===== config.mk =====
export PLATFORM = asap7
export DESIGN_NAME = tick_scheduler
export DESIGN_NICKNAME = d
export VERILOG_FILES = /design/src/rtl/tick_scheduler.sv
export SDC_FILE = /design/constraint.sdc
export NUM_CORES = 1
export LEC_CHECK = 0
export BUFFER_PORTS_ARGS = -buffer_cell BUFx4_ASAP7_75t_R
export CORE_ASPECT_RATIO = 0.9
export CORE_UTILIZATION = 49
export CORNER = TC
export DETAILED_ROUTE_END_ITERATION = 12
export PLACE_DENSITY = 0.74
export SLEW_MARGIN = 10
export SYNTH_ARGS = -nofsm -noshare
export SYNTH_HDL_FRONTEND = slang
export SYNTH_SLANG_ARGS = --single-unit

===== constraint.sdc =====
# times in ps, capacitances in fF
create_clock -name CLKin -period 490 [get_ports CLKin]
set_input_delay 49 -clock CLKin [delete_from_list [all_inputs] [get_ports CLKin]]
set_output_delay 49 -clock CLKin [all_outputs]
set_load 2 [all_outputs]

===== src/rtl/tick_scheduler.sv =====
// Programmable tick divider: emits one-cycle tick pulses for a bounded or unlimited run.
// Define TICK_SCHEDULER_SQUARE_EN to build the CLKout square-wave register.
module tick_scheduler #(
    parameter int unsigned DIV_W       = 32,
    parameter int unsigned CNT_W       = 16,
    parameter int unsigned DEFAULT_DIV = 25000000
) (
    input  logic             CLKin,
    input  logic             clr,
    input  logic             cfg_valid,
    output logic             cfg_ready,
    input  logic [DIV_W-1:0] cfg_div,
    input  logic [CNT_W-1:0] cfg_count,
    input  logic             start,
    input  logic             pause,
    input  logic             stop,
    output logic             tick,
    output logic             CLKout,
    output logic             busy,
    output logic             done,
    output logic [CNT_W-1:0] ticks_left
);

    localparam logic [1:0] StIdle  = 2'd0;
    localparam logic [1:0] StRun   = 2'd1;
    localparam logic [1:0] StPause = 2'd2;
    localparam logic [1:0] StDone  = 2'd3;

    logic [1:0]       state_q, state_d;
    logic [DIV_W-1:0] cnt_q, cnt_d;
    logic [DIV_W-1:0] div_q, div_d;
    logic [CNT_W-1:0] count_q, count_d;
    logic [CNT_W-1:0] left_q, left_d;
    logic             xfer;
    logic             wrap;

    assign cfg_ready  = (state_q == StIdle) || (state_q == StDone);
    assign xfer       = cfg_valid && cfg_ready;
    assign wrap       = (cnt_q == (div_q - DIV_W'(1)));
    assign tick       = (state_q == StRun) && wrap;
    assign busy       = (state_q == StRun) || (state_q == StPause);
    assign done       = (state_q == StDone);
    assign ticks_left = left_q;

    always_comb begin
        state_d = state_q;
        cnt_d   = cnt_q;
        div_d   = div_q;
        count_d = count_q;
        left_d  = left_q;

        if (xfer) begin
            div_d   = (cfg_div == '0) ? DIV_W'(1) : cfg_div;
            count_d = cfg_count;
        end

        if (stop) begin
            state_d = StIdle;
            cnt_d   = '0;
            left_d  = '0;
        end else begin
            unique case (state_q)
                StIdle, StDone: begin
                    if (start) begin
                        state_d = StRun;
                        cnt_d   = '0;
                        // A same-cycle transfer takes effect for this run.
                        left_d  = xfer ? cfg_count : count_q;
                    end
                end
                StRun: begin
                    if (wrap) begin
                        cnt_d = '0;
                        if (count_q != '0) begin
                            left_d = left_q - CNT_W'(1);
                        end
                        // The final tick wins over a coincident pause.
                        if ((count_q != '0) && (left_q == CNT_W'(1))) begin
                            state_d = StDone;
                        end else if (pause) begin
                            state_d = StPause;
                        end
                    end else if (pause) begin
                        state_d = StPause;
                    end else begin
                        cnt_d = cnt_q + DIV_W'(1);
                    end
                end
                StPause: begin
                    if (start && !pause) begin
                        state_d = StRun;
                    end
                end
                default: state_d = StIdle;
            endcase
        end
    end

    always_ff @(posedge CLKin or posedge clr) begin
        if (clr) begin
            state_q <= StIdle;
            cnt_q   <= '0;
            div_q   <= DIV_W'(DEFAULT_DIV);
            count_q <= '0;
            left_q  <= '0;
        end else begin
            state_q <= state_d;
            cnt_q   <= cnt_d;
            div_q   <= div_d;
            count_q <= count_d;
            left_q  <= left_d;
        end
    end

`ifdef TICK_SCHEDULER_SQUARE_EN
    logic sq_q;

    always_ff @(posedge CLKin or posedge clr) begin
        if (clr) begin
            sq_q <= 1'b0;
        end else if (stop) begin
            sq_q <= 1'b0;
        end else if (tick) begin
            sq_q <= ~sq_q;
        end
    end

    assign CLKout = sq_q;
`else
    assign CLKout = 1'b0;
`endif

endmodule


* Word level (Yosys, flattened, before mapping)
Index checks and enable logic that the tools add are counted.
Operators by class: reductions and logical operators 15, equality and inequality tests 10, multiplexer cells 19, add/sub/neg operators 3
Operators with widths (count):
- two-way mux 32 bit | 5
- two-way mux 16 bit | 5
- case mux 32 bit (2 select lines) | 1
- adder 32 x 1 -> 32 bit, second input constant | 1
- == test 32 bit | 1
- logical NOT 32 bit | 1
- case mux 16 bit (2 select lines) | 1
- subtractor 32 x 1 -> 32 bit, second input constant | 1
- == test 16 x 1 -> 1 bit, second input constant | 1
- nonzero test 16 bit | 1
- subtractor 16 x 1 -> 16 bit, second input constant | 1
- two-way mux 2 bit | 6
- inequality test 3 x 2 -> 1 bit, second input constant | 2
- inequality test 3 bit, second input constant | 2
- case mux 2 bit (3 select lines) | 1
- == test 2 bit, second input constant | 2
- logical AND 1 bit | 4
- inequality test 4 bit, second input constant | 1
- AND reduction 4 bit | 1
- AND reduction 3 bit | 1
- nonzero test 3 bit | 1
- == test 2 x 1 -> 1 bit, second input constant | 1
- logical NOT 2 bit | 1
- logical OR 1 bit | 2
- other kinds (3) | 3
Word-level totals: bits of input ports 54, flip-flop bits (word level) 98, output and inout bits 21, word-level logic and storage cells 52

* Logic depth before layout (Yosys ltp)
Gate-level depths: netlist of the first run.
depth after elaboration 7, depth in mapped cells 14, gate-level depth less buffers 9

* Least setup slack after synthesis of the first run
Ideal clock, no wire load.
kind register -> register, from register div_q[1], to register cnt_q[26], buffers on the path 2, data required time 481.5 ps, data arrival time 485.8 ps, cell stages (with the launch flop) 12, path slack -4.3 ps, path through DFFASRHQNx1 AND4x1 AND5x1 XNOR2x2 OR5x1 OR5x1 OR5x1 BUFx3 AO21x1 BUFx3 AO21x1 AO22x2
On the way: word-level cells in the longest chain between the ends 5, elaborated cells on any way between the ends 7, those cells by class 1 x add/sub; 2 x eq/ne; 3 x mux; 1 x reduce/logical
Ends and longest elaborated chain:
- from (decl) | RTL line 31 | logic [DIV_W-1:0] div_q, div_d;
- from (signal assigned) | RTL line 103 | div_q <= DIV_W'(DEFAULT_DIV);
- from (signal assigned) | RTL line 109 | div_q <= div_d;
- subtractor 32 x 1 -> 32 bit (*) | RTL line 39 | assign wrap = (cnt_q == (div_q - DIV_W'(1)));
- == test 32 bit (*) | RTL line 39
- two-way mux 32 bit | RTL line 72 | if (wrap) begin
- case mux 32 bit (2 select lines) | RTL line 62 | unique case (state_q)
- two-way mux 32 bit | RTL line 57 | if (stop) begin
- to (signal assigned) | RTL line 108 | cnt_q <= cnt_d;
- to (decl) | RTL line 30 | logic [DIV_W-1:0] cnt_q, cnt_d;
Every way passes the cells marked *; elsewhere a longest branch is shown, timed or not. A chain may end at the register's enable or synchronous reset.

* Worst setup path in the final report of the first run
from register div_q[3], to output tick
On the way: word-level cells in the longest chain between the ends 3
Ends and longest elaborated chain:
- subtractor 32 x 1 -> 32 bit | RTL line 39
- == test 32 bit | RTL line 39
- logical AND 1 bit | RTL line 40 | assign tick = (state_q == StRun) && wrap;
- to (decl) | RTL line 17 | output logic tick,
No other way between the ends.

==> impl_metrics.tcl, run 1 <==
set metrics [dict create \
    grt_usage_pct 10.18 \
    pwr-share-seq_pct 36.8 \
    synth_top_cells_by_count "DFFASRHQNx1 (98), AO21x1 (85), INVx1 (70)" \
    initial_core_util_pct 49.62 \
    wl_per_cell_um 2.158 \
    clock_skew_ps 6.046 \
    drv_cap 0 \
    power_density_nw_per_um2 5355 \
    dr.pass1.iters 4 \
    drt-initial-drc-count 206 \
    core.rowCount 50 \
    fp.dieArea_sq_um 268.3 \
    timing.hold.ws_ps 4.687 \
    drc 0 \
    die_y_um 15.64 \
    slew_headroom_pct 43.64 \
    total_power_uw 658.6 \
    grt_pass1_vias 7114 \
    grt_pass1_wl_um 3563 \
    routed_wl_um 2307 \
    timing.critical_path.to "tick" \
    switching_share_pct 38.62 \
    tns_ps -7.007 \
    core_sq_um 204.1 \
    period_minus_slack_ps 497.0 \
    yosysWarnings 1 \
    n_fill_cell 1074 \
    fin_cells 1069 \
    r2r_setup_slack_ps 5 \
    viasPerCell 7.568 \
    maxSlewViolCount 0 \
    rsz0062_at_grt "yes" \
    avgSynthCellArea_sq_um 0.1343 \
    die_x_um 17.16 \
    fmax_mhz 2012 \
    r2r_start "div_q[2]" \
    critical_path_class "reg -> out" \
    gp_congestion 0.6114 \
    violations "setup timing" \
    drive_above_1_share_pct 32.82 \
    io_buffers 73 \
    vias 8090 \
    dp_hpwl_um 1699 \
    post-route-period-util_pct 101.4 \
    clock_sinks 98 \
    required_ps 441 \
    reg2reg_to "state_q[0]" \
    clkTransAtPathRegs_ps 33 \
    crit_arrival_ps 448 \
    syn_inst 754 \
    yosysSeqAreaShare_pct 36.68 \
    cts_tree "done" \
    r2r_cells 11 \
    setup_violations 1 \
    synth_top_area_share_pct 36.68 \
    pwr-share-comb_pct 41.5 \
    clk_latency_ps 69 \
    htree_levels 3 \
    worst_pin_slew_ps 180.4 \
    vdd_drop_max_uv 1931 \
    insertedDiodeCount 0 \
    syn_to_final_growth_pct 21.43 \
    hold_path_class "in -> reg" \
    endpoint_kind "output pin" \
    worstPathMaxFanout 4 \
    antenna_left 0 \
    p_switching_uw 254.3 \
    worstSetupStartpointType "flop" \
    nets 1018 \
    io_pins 75 \
    root_buffer "BUFx4" \
    p_leak_nw 93.21 \
    clock_path_buffers 2 \
    p_int_uw 404.2 \
    gr-total-overflow 0 \
    synthDistinctLibCells 37 \
    cts_made_buffers 9 \
    ys.flop_type "DFFASRHQNx1" \
    dp.cells 1019 \
    grt_max_degree 56 \
    cp-startpoint "div_q[3]" \
    synth_top_cells_by_area "DFFASRHQNx1 (37%), AO21x1 (7.3%), XNOR2x2 (4.6%)" \
    synth-seq-cells 98 \
    synth.most_common_cell "DFFASRHQNx1" \
    hold_viol 0 \
    status "finished, violations left" \
    synth_area_sq_um 101.3 \
    synthArstFlopShare_pct 100.0 \
    p_clk_share_pct 21.8 \
    yosysTopAreaCell "DFFASRHQNx1" \
    worst_slack_ps -7.007 \
]
-- layer usage --
layer	wire [um]	GRT usage, %	vias up	part of all wire [%]
M1	-	-	3021	-
M2	885	25.96	4442	38
M3	1108	19.67	552	48
M4	245	1.758	75	11
M5	68	2.349	0	2.9
M6	0	0	0	0
M7	0	0	-	0
-- cell usage in the layout (no fill, tap or decap), drive strengths merged --
cell type	count
BUF	159
DFFASRHQN	98
TIEHI	98
AO21	85
INV	73
AND3	45
NAND2	43
OA21	43
NOR2	37
AND4	33
XNOR2	29
AND2	24
OR3	22
OR4	22
OR2	18
AO32	18
OAI21	17
AND5	17
XOR2	14
NAND3	13
AOI21	9
AO22	9
AO221	7
OR5	7
OA211	6
AOI211	5
AO31	4
NOR3	4
OAI22	4
CKINVDC	3
MAJ	1
AOI22	1
TIELO	1
-- registers in the layout, summed over array words and instances, names as in the netlist --
name	count
div_q	32
state_q	2
cnt_q	32
ticks_left	16
count_q	16
-- stage by stage --
| step | setup slack [ps] | cell area (sq um) | util [%] |
|---|---|---|---|
| 2_1_floorplan | 1.743 | 105.6 | - |
| 3_3_place_gp | 8.154 | 116.4 | 57.01 |
| 3_5_place_dp | -1.226 | 116.4 | 57.01 |
| 4_1_cts | -5.396 | 121.8 | 59.65 |
| 5_1_grt | -16.61 | 123.0 | 60.26 |
| 6_report | -7.007 | 123.0 | 60.26 |
-- cell families after synthesis --
logic type,share of synthesized area [%]
buffers and inverters,6.650
adders and majority gates,0.1296
DFF,36.68
xor gates and xnor gates,6.809
other,0.08637
AOI/OAI and AO/OA,22.12
and+or+nand+nor,27.52
-- worst max-delay path: stages (launching register included) --
cell         delay (ps)
DFFASRHQNx1          64
BUFx3                22
AND5x2               43
BUFx6f               22
AND5x2               36
AO31x2               22
OA211x2              30
NOR2x1               15
NOR3x1               13
AND5x1               43
AND5x1               44
BUFx4f               22
-- worst min-delay path by stage --
| stage | startpoint | end | slack, ps | cells after the start |
|---|---|---|---|---|
| global route | cfg_div[22] | div_q[22] | 0.4 | 2 |
| detailed placement | cnt_q[29] | cnt_q[29] | 69 | 1 |
| finish | cfg_count[11] | count_q[11] | 5 | 2 |
| CTS | cfg_div[31] | div_q[31] | 3 | 2 |
| global placement | cnt_q[29] | cnt_q[29] | 70 | 1 |
| floorplan | cfg_count[11] | count_q[11] | 58 | 1 |
-- layout make-up --
| cell class | count | area (sq um) | share of cell area [%] |
|---|---|---|---|
| Multi-Input combinational cell | 537 | 58.09 | 47.23 |
| Sequential cell | 98 | 37.15 | 30.20 |
| Timing Repair Buffer | 149 | 14.99 | 12.19 |
| Tie cell | 99 | 4.330 | 3.521 |
| Inverter | 70 | 3.091 | 2.513 |
| Tap cell | 100 | 2.916 | 2.371 |
| Clock inverter | 6 | 1.312 | 1.067 |
| Clock buffer | 10 | 1.123 | 0.9128 |
-- power by group through the flow --
stage          Sequential (mW)  Clock (mW)  Combinational [mW]
2_1_floorplan            0.248           0               0.195
3_3_place_gp             0.249           0               0.253
3_5_place_dp             0.250           0               0.254
4_1_cts                  0.242       0.144               0.268
5_1_grt                  0.244       0.151               0.284
6_report                 0.242       0.143               0.273
-- what timing repair did --
| action | CTS | global route |
|---|---|---|
| resized for setup | 13 | 6 |
| setup buffers | 23 | 9 |
| hold buffers | 0 | 1 |
| cloned | 0 | 1 |
| setup endpoints to repair | 14 | 30 |
| endpoints found under the hold margin | 0 | 1 |
| pin swaps | 22 | 8 |
Power figures use the tool's default switching activity.
==> run 2, diff against run 1 <==
- PLACE_DENSITY: 0.74 -> 0.72
- clock period: 490 -> 530 ps (I/O delays scaled with it)
==> impl_metrics.tcl, run 2 (synthesized netlist as in run 1, its figures left out) <==
set metrics [dict create \
    hold_path_class "in -> reg" \
    die_y_um 15.64 \
    drc 0 \
    clk_latency_ps 70 \
    drt-initial-drc-count 198 \
    grt_pass1_wl_um 3585 \
    total_power_uw 597.4 \
    core.rowCount 50 \
    power_density_nw_per_um2 5034 \
    dr.pass1.iters 4 \
    worst_slack_ps 11.61 \
    mostFrequentLayoutCells "DFFASRHQNx1 (98), TIEHIx1 (98), AO21x1 (85)" \
    viasPerCell 7.694 \
    dp_hpwl_um 1728 \
    drv_cap 0 \
    syn_to_final_growth_pct 17.16 \
    period_minus_slack_ps 518.4 \
    status "finished clean" \
    clock_path_buffers 2 \
    cts_tree "done" \
    io_pins 75 \
    routed_wl_um 2305 \
    crit_arrival_ps 465 \
    post-route-period-util_pct 97.81 \
    place_ws_ps 35.00 \
    tns_ps 0 \
    grt_max_degree 58 \
    p_leak_nw 85.67 \
    fin_cells 1037 \
    grt_pass1_vias 7079 \
    utilization_pct 58.14 \
    endpoint_kind "output pin" \
    die_x_um 17.16 \
    fp.dieArea_sq_um 268.3 \
    hold_viol 0 \
    critical_path_class "reg -> out" \
    required_ps 477 \
    worst_pin_slew_ps 199.8 \
    cts_made_buffers 9 \
    insertedDiodeCount 0 \
    dp.cells 1005 \
    core_sq_um 204.1 \
    nets 986 \
    setup_violations 0 \
    clock_sinks 98 \
    clkTransAtPathRegs_ps 33 \
    root_buffer "BUFx4" \
    slew_headroom_pct 37.56 \
    vias 7979 \
    clock_skew_ps 5.950 \
    htree_levels 3 \
    io_buffers 73 \
    reg.largest.list "cnt_q x32, div_q x32" \
    grt_usage_pct 10.30 \
    drive_above_1_share_pct 29.88 \
    antenna_left 0 \
    wl_per_cell_um 2.223 \
    vdd_drop_max_uv 1773 \
    initial_core_util_pct 49.62 \
    fmax_mhz 1929 \
    gr-total-overflow 0 \
    gp_congestion 0.5835 \
    maxSlewViolCount 0 \
    worstPathMaxFanout 6 \
    worstSetupStartpointType "flop" \
]
## run 2: area by class of cell
cell class                 count  area, sq um
sequential                    98        37.15
multi-input combinational    537        57.52
inverter                      70        3.091
clock buffer                   9       0.9185
clock inverter                 7        1.210
tie                           99        4.330
fill                        1171        85.45
timing repair buffer         117        11.53
tap                          100        2.916
## run 2: path summary, 6_finish.rpt
kind / start / endpoint / slack [ps] / cells past startpoint
min in group asynchronous: clr / div_q[7] / 13 / 2
max reg2reg: div_q[0] / cnt_q[20] / 20 / 11
max: div_q[1] / tick / 12 / 11
min reg2reg: cnt_q[29] / cnt_q[29] / 69 / 1
min: cfg_div[3] / div_q[3] / 8 / 2
max in group asynchronous: clr / cnt_q[30] / 383 / 3
## run 2: worst max-delay path, cell delays in order (launching register included)
cell and delay, ps:
DFFASRHQNx1 65, BUFx3 27, AND5x2 45, BUFx6f 23, BUFx3 18, AND4x1 38
OAI22x1 18, NOR2x1 13, AND5x1 37, AND5x1 41, AND5x1 41, BUFx4 29
## run 2: stage by stage
stage	instance area, sq um	hold slack (ps)
finish	118.7	7.573
global route	118.7	0.7107
CTS	117.7	5.521
detailed placement	114.9	68.55
global placement	114.9	69.25
floorplan	105.5	62.31
## run 2: power by group
| part | switching, mW | total (mW) | internal [mW] |
|---|---|---|---|
| clock network | 0.0905 | 0.132 | 0.0410 |
| logic | 0.117 | 0.239 | 0.123 |
| registers | 0.0311 | 0.227 | 0.196 |
| total | 0.238 | 0.597 | 0.359 |
## run 2: metal layers
metal	part of all wire (%)	routed length, um	global-route usage, %
M7	0	0	0
M6	0	0	0
M5	3.1	71	2.849
M4	12	269	2.205
M3	47	1093	19.55
M2	38	869	25.87
## run 2: timing repair
| item | in CTS | in global routing |
|---|---|---|
| resized for setup | 3 | 4 |
| setup buffers | 7 | 9 |
| endpoints found under the setup margin | 1 | 1 |
| pin swaps | 0 | 1 |
| endpoints found under the hold margin | 0 | 0 |
| hold buffers | 0 | 0 |
